===== config.mk =====
export PLATFORM = ihp-sg13g2
export DESIGN_NAME = decoder
export DESIGN_NICKNAME = d
export VERILOG_FILES = /design/src/rtl/decoder_pkg.sv /design/src/rtl/decoder_digit_mux.sv /design/src/rtl/decoder.sv
export SDC_FILE = /design/constraint.sdc
export NUM_CORES = 1
export LEC_CHECK = 0
export ABC_AREA = 1
export ABC_CLOCK_PERIOD_IN_PS = 800
export BUFFER_PORTS_ARGS = -buffer_cell sg13g2_buf_2
export CORE_AREA = 20 20 83 86
export CTS_BUF_LIST = sg13g2_buf_8
export CTS_CLUSTER_SIZE = 4
export DETAILED_ROUTE_END_ITERATION = 12
export DIE_AREA = 0 0 103 106
export GPL_TIMING_DRIVEN = 0
export HOLD_SLACK_MARGIN = 0.15
export PLACE_DENSITY_LB_ADDON = 0.25
export SLEW_MARGIN = 20
export SYNTH_ARGS = -nofsm -noshare
export SYNTH_HDL_FRONTEND = slang
export SYNTH_SLANG_ARGS = --single-unit

===== constraint.sdc =====
create_clock -name clk -period 0.8 [get_ports clk]
set_input_delay 0.08 -clock clk [delete_from_list [all_inputs] [get_ports clk]]
set_output_delay 0.08 -clock clk [all_outputs]
set_load 0.03 [all_outputs]

===== src/rtl/decoder_pkg.sv =====
// Shared constants for the four-digit BCD scan decoder.
// The enable table is stored active-low; the top level inverts it when needed.
package decoder_pkg;

  localparam int DIGIT_COUNT = 4;
  localparam int NIBBLE_W    = 4;

  typedef logic [NIBBLE_W-1:0]    nibble_t;
  typedef logic [DIGIT_COUNT-1:0] digit_en_t;

  localparam digit_en_t DIGIT_OFF_AL = 4'b1111;

  localparam digit_en_t DIGIT_EN_AL [DIGIT_COUNT] = '{
    4'b1110,
    4'b1101,
    4'b1011,
    4'b0111
  };

endpackage


===== src/rtl/decoder_digit_mux.sv =====
// Combinational 4:1 nibble select and leading-zero blank detection.
module digit_mux
  import decoder_pkg::*;
#(
  parameter bit BLANK_LEADING = 1'b0
) (
  input  logic [1:0]                    sel,
  input  logic [DIGIT_COUNT*NIBBLE_W-1:0] bcd,
  output nibble_t                       nibble,
  output logic                          blank
);

  logic [DIGIT_COUNT-1:0] zero_from;

  always_comb begin
    nibble = bcd[sel*NIBBLE_W +: NIBBLE_W];
    // zero_from[i]: digit i and every higher digit are zero
    for (int unsigned i = 0; i < DIGIT_COUNT; i++) begin
      zero_from[i] = 1'b1;
      for (int unsigned j = i; j < DIGIT_COUNT; j++) begin
        if (bcd[j*NIBBLE_W +: NIBBLE_W] != '0) zero_from[i] = 1'b0;
      end
    end
    blank = BLANK_LEADING && (sel != 2'd0) && zero_from[sel];
  end

endmodule


===== src/rtl/decoder.sv =====
// Four-digit multiplexed display decoder: registers the scanned nibble and
// its one-hot digit enable with one cycle of latency.
module decoder
  import decoder_pkg::*;
#(
  parameter bit DIGIT_ACTIVE_LOW = 1'b1,
  parameter bit BLANK_LEADING    = 1'b0
) (
  input  logic        clk,
  input  logic        reset,
  input  logic [1:0]  countout,
  input  logic [15:0] BCD,
  output logic [3:0]  LED_BCD,
  output logic [3:0]  digits
);

  nibble_t   sel_nibble;
  logic      sel_blank;
  digit_en_t en_al;
  digit_en_t off_pattern;

  nibble_t   led_bcd_d, led_bcd_q;
  digit_en_t digits_d,  digits_q;

  digit_mux #(
    .BLANK_LEADING(BLANK_LEADING)
  ) u_digit_mux (
    .sel    (countout),
    .bcd    (BCD),
    .nibble (sel_nibble),
    .blank  (sel_blank)
  );

  always_comb begin
    off_pattern = DIGIT_ACTIVE_LOW ? DIGIT_OFF_AL : ~DIGIT_OFF_AL;
    en_al       = sel_blank ? DIGIT_OFF_AL : DIGIT_EN_AL[countout];
    digits_d    = DIGIT_ACTIVE_LOW ? en_al : ~en_al;
    led_bcd_d   = sel_blank ? '0 : sel_nibble;
  end

  always_ff @(posedge clk) begin
    if (reset) begin
      led_bcd_q <= '0;
      digits_q  <= off_pattern;
    end else begin
      led_bcd_q <= led_bcd_d;
      digits_q  <= digits_d;
    end
  end

  assign LED_BCD = led_bcd_q;
  assign digits  = digits_q;

endmodule


=== After elaboration in Yosys (flattened, before gate mapping) ===
Index checks and enable logic that the tools add are counted.

* $add $sub $neg: 0
* $mul: 0
* Div/mod/pow operators: 0
* Order comparisons: 1
* Equality and inequality tests: 0
* Shift-type cells: 1
* Multiplexer cells: 3
* Bitwise gates (word level): 1
* Reductions and logical operators: 0

{| class="wikitable"
|+ Operator list
! cell !! count
|-
| $shiftx 16x5->4 || 1
|-
| $bmux 4 s2 || 1
|-
| $mux 4 || 2
|-
| $ge 3x3->1 const B || 1
|-
| $not 2->3 || 1
|}

* Register bits: 8
* Latch bits: 0
* Memory bits (writable): 0
* ROM bits: 0
* Input bits: 20
* Output and inout port bits: 8
* Word-level logic and storage cells: 8
* Memories: 0

=== Depth between registers and ports, before layout ===
Gate-level depths: netlist of the first run.

* Depth in word-level cells: 4
* Mapped depth: 5
* Mapped depth without buffers: 5

=== Cells and area by module ===
From an unflattened synthesis of the first run, not the netlist that was laid out.

* Cell total of the unflattened synthesis: 70
* Area, all modules: 932.6 um2

{| class="wikitable"
|+ By module, submodules not included
! module !! instances !! cells each !! area an instance (um2) !! sequential area each (um2)
|-
| decoder || 1 || 29 || 542.5 || 391.9
|-
| digit_mux || 1 || 41 || 390.1 || 0.0
|}

=== Least setup slack after synthesis of the first run ===
OpenSTA, ideal clock, no wires.

* Path type: input -> register
* Start: input port countout[1]
* End: register led_bcd_q[0] (netlist: LED_BCD[0])
* Library setup time: 120 ps
* Arrival: 323 ps
* Required time: 680 ps
* Path slack: 358 ps
* Stages: 5
* Path buffers: 1
* Path through: buf_8 > nand3_1 > nand2_1 > nor2_1 > nor2b_1

* Word-level cells in the longest chain between the ends: 1

{| class="wikitable"
|+ Ends and longest elaborated chain
! item !! RTL line !! text
|-
| from (decl) || decoder.sv:11 || <nowiki>input logic [1:0] countout,</nowiki>
|-
| $shiftx 16x5->4 || decoder_digit_mux.sv:16 || <nowiki>nibble = bcd[sel*NIBBLE_W +: NIBBLE_W];</nowiki>
|-
| to (signal assigned) || decoder.sv:46 || <nowiki>led_bcd_q <= led_bcd_d;</nowiki>
|-
| to (decl) || decoder.sv:22 || <nowiki>nibble_t led_bcd_d, led_bcd_q;</nowiki>
|}

No other way between the ends.
A chain may end at the register's enable or synchronous reset.

=== Worst setup path in the final report of the first run ===
* Start: input port countout[0]
* End: register led_bcd_q[0] (netlist: LED_BCD[0])

The elaborated chain is that of the path after synthesis.

==> impl_metrics.env, run 1 <==
export IMPL_status="complete, no violations"
export IMPL_global_route_wire_length_before_repair_mm=2.82
export IMPL_detailedPlacementHpwl_mm=1.68
export IMPL_initialDrtViolationCount=22
export IMPL_cts_num_sinks=8
export IMPL_synth_cell_area_um2=769
export IMPL_cts_hold_buffers_added=0
export IMPL_ir_worst_vdd_mv=1.33
export IMPL_global_route_overflow_total=0
export IMPL_drive_gt1_frac=0.367
export IMPL_grt_antenna_before_repair=0
export IMPL_timing_final_max_slew_violations=0
export IMPL_crit_path_end_kind="flop"
export IMPL_detail_route_drc_violations=0
export IMPL_switchingPower_mw=0.172
export IMPL_chip_height_um=106
export IMPL_clockPowerShare=0.355
export IMPL_last_weighted_congestion_value_of_the_routability_driven_placer=0.513
export IMPL_finalWorstPathRequiredPeriod_ns=0.658
export IMPL_timing_max_slew_rel_slack=0.936
export IMPL_numPortBuffers=27
export IMPL_post_synth_cell_area_avg_um2=15.1
export IMPL_worst_setup_path_type="input pin to flop"
export IMPL_multi_input_comb_area_um2=307
export IMPL_num_vias=399
export IMPL_leakage_nw=169
export IMPL_power_share_switching=0.163
export IMPL_grt_pass1_vias=446
export IMPL_internal_power_of_the_cells_mw=0.883
export IMPL_yosysWarningCount=1
export IMPL_detail_route_wl_per_cell_um=21.7
export IMPL_final_area_um2=1150
export IMPL_postRouteWirelength_mm=1.95
export IMPL_worst_hold_slack_ns=0.196
export IMPL_viasPerCell=4.43
export IMPL_max_fanout_violation_count=0
export IMPL_core_region_area_um2=3770
export IMPL_clock_fmax_mhz=1520
export IMPL_critical_path_required_ns=0.80
export IMPL_grt_max_degree=9
export IMPL_critical_path_peak_fanout=8
export IMPL_num_io_pins=28
export IMPL_ys_seq_area_frac=0.509
export IMPL_total_placed_instance_area_um2=1080
export IMPL_grt_usage=0.0262
export IMPL_post_cts_setup_buffers=0
export IMPL_layout_cells_most_common_list="buf_2 (27), nand3_1 (15), nand2_1 (13)"
export IMPL_design_final_nets=112
export IMPL_area_growth_syn_to_fin_pct=49.5
export IMPL_ys_ff_latch=8
export IMPL_initial_utilization=0.204
export IMPL_diodes=0
export IMPL_power_density_nw_per_um2=918
export IMPL_cp_data_arrival_time_ns=0.65
export IMPL_critical_path_startpoint_type="input pin"
export IMPL_max_slew_worst_pin_slew_ns=0.160
export IMPL_layout_commonest_cell="buf_2"
export IMPL_yosys_cell_types_count=9
export IMPL_clk_pin_slew_ns=0.02
export IMPL_cts_buffers=3
export IMPL_timing_hold_worst_class="input pin to flop"
export IMPL_tap_cell_count=0
export IMPL_metal4_routed_length_um=2
export IMPL_max_cap_check_violation_count=0
export IMPL_fin_crit_sh=0.822
export IMPL_metal3WireLength_um=892
export IMPL_number_of_nets_with_antenna_violations_after_routing=0
export IMPL_total_die_area_um2=10900
export IMPL_fillCellCount=267
export IMPL_sequential_cell_area_um2=392
export IMPL_longest_clk_path_bufs=2
export IMPL_fin_total_pwr_mw=1.06
export IMPL_floorplan_die_width_um=103
export IMPL_setup_violations_final=0
export IMPL_setup_tns_ns=0
export IMPL_placement_rows=16
export IMPL_root_buffer="buf_8"
export IMPL_combinationalPowerShare=0.126
export IMPL_power_frac_seq=0.519
export IMPL_unrepaired_setup_endpoints_after_global_routing="no"
export IMPL_tritoncts_clock_tree="built"
export IMPL_detailedRoute_firstPassIterationCount=4
export IMPL_wl_metal2_mm=1.05
export IMPL_h_tree_lvl_count=1
export IMPL_report_final_hold_viol_count=0
export IMPL_cts_repair_resized=0
export IMPL_synth_cells=51
==> per-layer routing <==
layer / GRT usage / up-vias / share of wire
Metal1: - / 241 / -
Metal2: 0.0648 / 156 / 0.54
Metal3: 0.0431 / 2 / 0.46
Metal4: 0 / 0 / 0.0010
Metal5: 0 / - / 0
==> kinds of logic after synthesis <==
logic type    synth area share
buf+inv                 0.0825
simple gates             0.399
other cells            0.00943
flops                    0.509
==> final timing paths <==
| kind | slack (ns) | end | cells after the start | from |
|---|---|---|---|---|
| worst max-delay path | 0.14 | LED_BCD[0]$_SDFF_PP0_ | 7 | countout[0] |
| worst min-delay path | 0.20 | digits[0]$_SDFF_PP1_ | 3 | countout[1] |
==> worst max-delay path: stages <==
cell and delay [ns]:
buf_2 0.08, buf_8 0.08, buf_1 0.16, nand3_1 0.11, nand2_1 0.05, nor2_1 0.04
nor2b_1 0.06
==> registers in the layout, indices dropped and copies added, names as in the netlist <==
signal   cells
LED_BCD      4
digits       4
==> per-stage QoR <==
| stage | setup WS (ns) | std cells | util |
|---|---|---|---|
| after floorplan | 0.358 | 58 | - |
| after global placement | 0.172 | 85 | 0.282 |
| after detailed placement | 0.000946 | 87 | 0.286 |
| after CTS | 0.129 | 90 | 0.305 |
| after global routing | 0.0518 | 90 | 0.305 |
| final | 0.142 | 90 | 0.305 |
==> synthesized netlist by cell type <==
cell type / n / area, um^2
nor2_2: 1 / 10.9
tiehi: 1 / 7.26
nand3_1: 15 / 136
dfrbpq_1: 8 / 392
nand2_1: 13 / 94.3
buf_8: 2 / 47.2
nor2_1: 4 / 29.0
inv_1: 3 / 16.3
nor2b_1: 4 / 36.3
==> final cells by class <==
cell class,count,area share
Buffer,2,0.0410
Inverter,3,0.0142
Multi-Input combinational cell,37,0.267
Sequential cell,8,0.341
Clock buffer,3,0.0615
Tie cell,8,0.0505
Timing Repair Buffer,29,0.226
==> power groups by stage <==
stage	registers, mW	clock network (mW)	logic [mW]
2_1_floorplan	0.573	0	0.0519
3_3_place_gp	0.551	0	0.132
3_5_place_dp	0.551	0	0.135
4_1_cts	0.548	0.381	0.136
5_1_grt	0.549	0.401	0.146
6_report	0.548	0.374	0.133
No activity file was read; power rests on OpenSTA's default activity.
==> run 2, diff against run 1 <==
--- a/config.mk
+++ b/config.mk
@@ -5,7 +5,7 @@
 export SDC_FILE = /design/constraint.sdc
 export NUM_CORES = 1
 export LEC_CHECK = 0
-export ABC_AREA = 1
+export ABC_AREA = 0
 export ABC_CLOCK_PERIOD_IN_PS = 800
 export BUFFER_PORTS_ARGS = -buffer_cell sg13g2_buf_2
 export CORE_AREA = 20 20 83 86
==> run 2 against run 1 <==
  * Count of clock-buffer cells in the layout stayed put
  * Critical path depth is 3 lower
  * Combinational power about the same
  * Die area is the same
  * First-iteration DRC count decreased by 95%
  * Core utilization fell by 2.1 points
  * Sequential cell count did not move
  * Synthesized cell count down 51%
  * Maximum frequency decreased by 4.7%
  * Wire length shrank 16%
  * Largest power group unchanged
==> impl_metrics.env, run 2 <==
export IMPL_status="complete, no violations"
export IMPL_max_fanout_violation_count=0
export IMPL_clock_fmax_mhz=1450
export IMPL_power_share_switching=0.156
export IMPL_grt_antenna_before_repair=0
export IMPL_yosys_cell_count_top_type="dfrbpq_1"
export IMPL_num_vias=275
export IMPL_grt_usage=0.0223
export IMPL_report_final_hold_viol_count=0
export IMPL_detail_route_drc_violations=0
export IMPL_yosysWarningCount=1
export IMPL_path_cells="dlygate4sd3_1, buf_2, nor2b_1, nand2_1"
export IMPL_area_growth_syn_to_fin_pct=55.1
export IMPL_setup_tns_ns=0
export IMPL_layout_commonest_cell="buf_2"
export IMPL_timing_max_slew_rel_slack=0.961
export IMPL_switchingPower_mw=0.167
export IMPL_num_io_pins=28
export IMPL_max_slew_worst_pin_slew_ns=0.0976
export IMPL_layout_cells_most_common_list="buf_2 (26), dfrbpq_1 (8), tiehi (8)"
export IMPL_placement_rows=16
export IMPL_tritoncts_clock_tree="built"
export IMPL_total_die_area_um2=10900
export IMPL_floorplan_die_width_um=103
export IMPL_post_synth_cell_area_avg_um2=27.7
export IMPL_synth_top_cells_by_area="dfrbpq_1 (57%), mux4_1 (22%), buf_16 (6.6%)"
export IMPL_internal_power_of_the_cells_mw=0.903
export IMPL_leakage_nw=175
export IMPL_viasPerCell=4.44
export IMPL_critical_path_required_ns=0.80
export IMPL_drive_gt1_frac=0.484
export IMPL_numPortBuffers=25
export IMPL_critPathSlowestCell="dlygate4sd3_1"
export IMPL_cp_num_buf_inv=2
export IMPL_cts_repair_resized=0
export IMPL_core_region_area_um2=3770
export IMPL_synth_common_cells="dfrbpq_1 (8), nor2b_1 (5), mux4_1 (4)"
export IMPL_critical_path_top_delay_family="buffers and inverters"
export IMPL_min_delay_path_depth=2
export IMPL_yosys_cell_types_count=9
export IMPL_metal3WireLength_um=966
export IMPL_design_final_nets=84
export IMPL_highest_cell_delay_on_the_worst_timing_path_ns=0.36
export IMPL_detail_route_wl_per_cell_um=26.4
export IMPL_max_layer_used="Metal3"
export IMPL_unrepaired_setup_endpoints_after_global_routing="no"
export IMPL_global_route_wire_length_before_repair_mm=2.33
export IMPL_dpl_cell_count=57
export IMPL_detailedRoute_firstPassIterationCount=2
export IMPL_critical_path_startpoint_type="input pin"
export IMPL_synth_cell_area_um2=691
export IMPL_crit_path_end_kind="flop"
export IMPL_cts_num_sinks=8
export IMPL_yosys_area_top_type="dfrbpq_1"
export IMPL_diodes=0
export IMPL_worst_path_stages=4
export IMPL_fin_crit_sh=0.863
export IMPL_last_weighted_congestion_value_of_the_routability_driven_placer=0.585
export IMPL_setup_violations_final=0
export IMPL_ys_ff_latch=8
export IMPL_clk_pin_slew_ns=0.02
export IMPL_power_frac_seq=0.513
export IMPL_grt_max_degree=9
export IMPL_grt_pass1_vias=307
export IMPL_synth_cells=25
export IMPL_ir_worst_vdd_mv=1.84
export IMPL_finalNonFillerCells=62
export IMPL_ys_seq_area_frac=0.567
export IMPL_clockPowerShare=0.359
export IMPL_max_cap_check_violation_count=0
export IMPL_worst_setup_path_type="input pin to flop"
export IMPL_longest_clk_path_bufs=2
export IMPL_metal4_routed_length_um=0
export IMPL_h_tree_lvl_count=1
export IMPL_dominantRegCellSynth="dfrbpq_1"
export IMPL_root_buffer="buf_8"
export IMPL_timing_hold_worst_class="input pin to flop"
export IMPL_tap_cell_count=0
export IMPL_postRouteWirelength_mm=1.64
export IMPL_initial_utilization=0.183
export IMPL_finish_utilization=0.284
export IMPL_critical_path_peak_fanout=6
export IMPL_power_density_nw_per_um2=997
export IMPL_cts_buffers=3
export IMPL_synth_top_cell_area_share=0.567
export IMPL_chip_height_um=106
export IMPL_fillCellCount=264
export IMPL_finalWorstPathRequiredPeriod_ns=0.690
export IMPL_timing_final_max_slew_violations=0
export IMPL_cp_data_arrival_time_ns=0.69
export IMPL_initialDrtViolationCount=1
export IMPL_number_of_nets_with_antenna_violations_after_routing=0
export IMPL_global_route_overflow_total=0
export IMPL_wl_metal2_um=670
export IMPL_combinationalPowerShare=0.127
-- run 2: cell types whose count changed in the layout (fill, tap and decap cells not counted), sizes merged --
| cell | change |
|---|---|
| nor2 | -4 |
| nand2b | +2 |
| nand2 | -11 |
| nor2b | +1 |
| mux4 | +4 |
| nand3 | -15 |
| inv | -3 |
| buf | -4 |
| dlygate4sd3 | +2 |
-- run 2: cell type report --
cell class	count	area (um^2)	area share
Sequential cell	8	392	0.365
Timing Repair Buffer	27	259	0.242
Multi-Input combinational cell	14	238	0.222
Clock buffer	3	70.8	0.0660
Tie cell	8	58.1	0.0541
Buffer	2	54.4	0.0508
-- run 2: path summary, 6_finish.rpt --
kind / slack, ns / endpoint / from
hold / removal: 0.17 / digits[2]$_SDFF_PP1_ / countout[1]
setup / recovery: 0.11 / digits[3]$_SDFF_PP1_ / reset
-- run 2: timing repair --
item	4_1_cts	5_1_grt
hold endpoints to repair	4	1
setup buffers	0	0
hold buffers	1	1
-- run 2: metrics by stage --
stage          instance area (um^2)  total power, mW  hold slack (ns)  worst slack (ns)
5_1_grt                        1070             1.11            0.167            0.0793
2_1_floorplan                   742            0.632            0.133             0.277
3_5_place_dp                    969            0.685            0.255             0.250
4_1_cts                        1060             1.08            0.151            0.0994
3_3_place_gp                    969            0.685            0.254             0.253
6_report                       1070             1.07            0.166             0.110
-- run 2: cells by family (layout without fill, tap and decap cells) --
family,count (synthesis),after routing,share of synthesized area
buffers and inverters,2,32,0.0787
other,1,8,0.0105
DFF,8,8,0.567
muxes,4,4,0.220
and+or+nand+nor,10,10,0.123
-- run 2: layer usage --
layer,track usage,vias to the layer above
Metal1,-,163
Metal2,0.0446,112
Metal3,0.0444,0
Metal4,0,0
Metal5,0,-
-- run 2: power groups by stage --
stage | registers, mW | logic [mW] | clock network (mW)
after floorplan | 0.574 | 0.0587 | 0
after global placement | 0.552 | 0.133 | 0
after detailed placement | 0.552 | 0.133 | 0
after CTS | 0.549 | 0.136 | 0.390
after global routing | 0.550 | 0.146 | 0.417
final | 0.549 | 0.136 | 0.384
==> run 3, diff against run 2 <==
--- a/config.mk
+++ b/config.mk
@@ -8,11 +8,11 @@
 export ABC_AREA = 0
 export ABC_CLOCK_PERIOD_IN_PS = 800
 export BUFFER_PORTS_ARGS = -buffer_cell sg13g2_buf_2
-export CORE_AREA = 20 20 83 86
+export CORE_AREA = 18 18 81 84
 export CTS_BUF_LIST = sg13g2_buf_8
 export CTS_CLUSTER_SIZE = 4
 export DETAILED_ROUTE_END_ITERATION = 12
-export DIE_AREA = 0 0 103 106
+export DIE_AREA = 0 0 99 102
 export GPL_TIMING_DRIVEN = 0
 export HOLD_SLACK_MARGIN = 0.15
 export PLACE_DENSITY_LB_ADDON = 0.25
==> run 3 against run 2 <==
  * Highest routed layer unchanged
  * Hold slack worse by 0.011 ns
  * Worst setup slack worse by 0.0036 ns
  * Sequential power about the same
  * Count of clock-buffer cells in the layout did not move
  * Power decreased by 0.47%
  * Core utilization down 2.1 points
  * Via count increased by 1.5%
  * First-iteration DRC count rose to 33 times the previous value
  * Design area fell by 1.5%
  * Combinational power is essentially flat
  * Clock power about the same
  * Largest power group unchanged
  * Critical path depth unchanged
==> impl_metrics.env, run 3 (same netlist as run 2, synthesis figures left out) <==
export IMPL_timing_hold_worst_class="input pin to flop"
export IMPL_initialDrtViolationCount=33
export IMPL_detail_route_drc_violations=0
export IMPL_fillCellCount=276
export IMPL_power_density_nw_per_um2=1010
export IMPL_cp_data_arrival_time_ns=0.70
export IMPL_top_usage_layer="Metal2"
export IMPL_setup_tns_ns=0
export IMPL_tritoncts_clock_tree="built"
export IMPL_metal3_usage=0.0483
export IMPL_longest_clk_path_bufs=2
export IMPL_last_weighted_congestion_value_of_the_routability_driven_placer=0.529
export IMPL_global_route_usage_metal4=0
export IMPL_h_tree_lvl_count=1
export IMPL_critical_path_startpoint_type="input pin"
export IMPL_viasPerCell=4.57
export IMPL_critical_path_top_delay_family="buffers and inverters"
export IMPL_placement_rows=17
export IMPL_postRouteWirelength_mm=1.57
export IMPL_leakage_nw=192
export IMPL_path_cells="dlygate4sd3_1, buf_2, nor2_1, nand2b_1"
export IMPL_setup_violations_final=0
export IMPL_total_die_area_um2=10100
export IMPL_clk_pin_slew_ns=0.02
export IMPL_fin_crit_sh=0.867
export IMPL_clock_fmax_mhz=1440
export IMPL_finalWorstPathRequiredPeriod_ns=0.694
export IMPL_cts_repair_resized=0
export IMPL_tap_cell_count=0
export IMPL_crit_path_end_kind="flop"
export IMPL_layout_cells_most_common_list="buf_2 (26), dfrbpq_1 (8), tiehi (8)"
export IMPL_worst_setup_path_type="input pin to flop"
export IMPL_area_growth_syn_to_fin_pct=52.8
export IMPL_globalRoutemetal2Util=0.0489
export IMPL_max_fanout_violation_count=0
export IMPL_num_vias=279
export IMPL_chip_height_um=102
export IMPL_ir_worst_vdd_mv=3.99
export IMPL_post_cts_setup_buffers=0
export IMPL_diodes=0
export IMPL_finish_utilization=0.263
export IMPL_cts_buffers=3
export IMPL_core_region_area_um2=4010
export IMPL_root_buffer="buf_8"
export IMPL_drive_gt1_frac=0.492
export IMPL_global_route_overflow_total=0
export IMPL_design_final_nets=83
export IMPL_detail_route_wl_per_cell_um=25.8
export IMPL_grt_antenna_before_repair=0
export IMPL_grt_pass1_vias=332
export IMPL_unrepaired_setup_endpoints_after_global_routing="no"
export IMPL_timing_final_max_slew_violations=0
export IMPL_max_cap_check_violation_count=0
export IMPL_grt_usage=0.0244
export IMPL_timing_max_slew_rel_slack=0.962
export IMPL_layout_commonest_cell="buf_2"
export IMPL_report_final_hold_viol_count=0
export IMPL_initial_utilization=0.172
export IMPL_critical_path_required_ns=0.80
export IMPL_num_io_pins=28
export IMPL_highest_cell_delay_on_the_worst_timing_path_ns=0.36
export IMPL_global_route_wire_length_before_repair_mm=2.30
export IMPL_numPortBuffers=25
export IMPL_detailedRoute_firstPassIterationCount=2
export IMPL_critPathSlowestCell="dlygate4sd3_1"
export IMPL_cts_num_sinks=8
export IMPL_cts_hold_buffers_added=1
export IMPL_critical_path_peak_fanout=6
export IMPL_floorplan_die_width_um=99
export IMPL_grt_max_degree=9
export IMPL_max_slew_worst_pin_slew_ns=0.0964
export IMPL_number_of_nets_with_antenna_violations_after_routing=0
export IMPL_status="complete, no violations"
export IMPL_cp_num_buf_inv=2
[run 3: cell types whose count changed in the layout (fill, tap and decap cells not counted)]
cell and change:
dlygate4sd3_1 -1
[run 3: area by class of cell]
| class | count | area, um^2 | share of cell area |
|---|---|---|---|
| repair buffers | 26 | 243 | 0.230 |
| multi-input cells | 14 | 238 | 0.225 |
| flip-flops and latches | 8 | 392 | 0.371 |
| plain buffers | 2 | 54.4 | 0.0515 |
| clock buffers | 3 | 70.8 | 0.0670 |
| tie cells | 8 | 58.1 | 0.0550 |
[run 3: metal layers]
metal | share of wire | wire length [um]
Metal5 | 0 | 0
Metal4 | 0 | 0
Metal3 | 0.62 | 972
Metal2 | 0.38 | 601
[run 3: final timing paths]
| kind | start | to | slack (ns) | cells past startpoint |
|---|---|---|---|---|
| worst max-delay path | reset | digits[0]$_SDFF_PP1_ | 0.11 | 4 |
| worst min-delay path | countout[0] | digits[2]$_SDFF_PP1_ | 0.16 | 3 |
[run 3: tightest hold or removal path: stages]
cell,delay [ns]
buf_16,0.06
nor2_1,0.04
nand2_1,0.04
[run 3: power by group]
| group | switching [mW] | internal [mW] | total [mW] |
|---|---|---|---|
| logic | 0.0549 | 0.0791 | 0.134 |
| registers | 0.00263 | 0.546 | 0.548 |
| clock network | 0.107 | 0.275 | 0.382 |
[run 3: through the flow]
stage                     total power, mW  setup WS (ns)  area (um^2)  cells  hold slack [ns]
after floorplan                     0.632          0.277          742     32            0.133
after global placement              0.684          0.252          969     57            0.253
after detailed placement            0.685          0.241          969     57            0.250
after CTS                            1.08         0.0976         1060     61            0.155
after global routing                 1.10         0.0442         1060     61            0.167
final                                1.06          0.106         1060     61            0.155
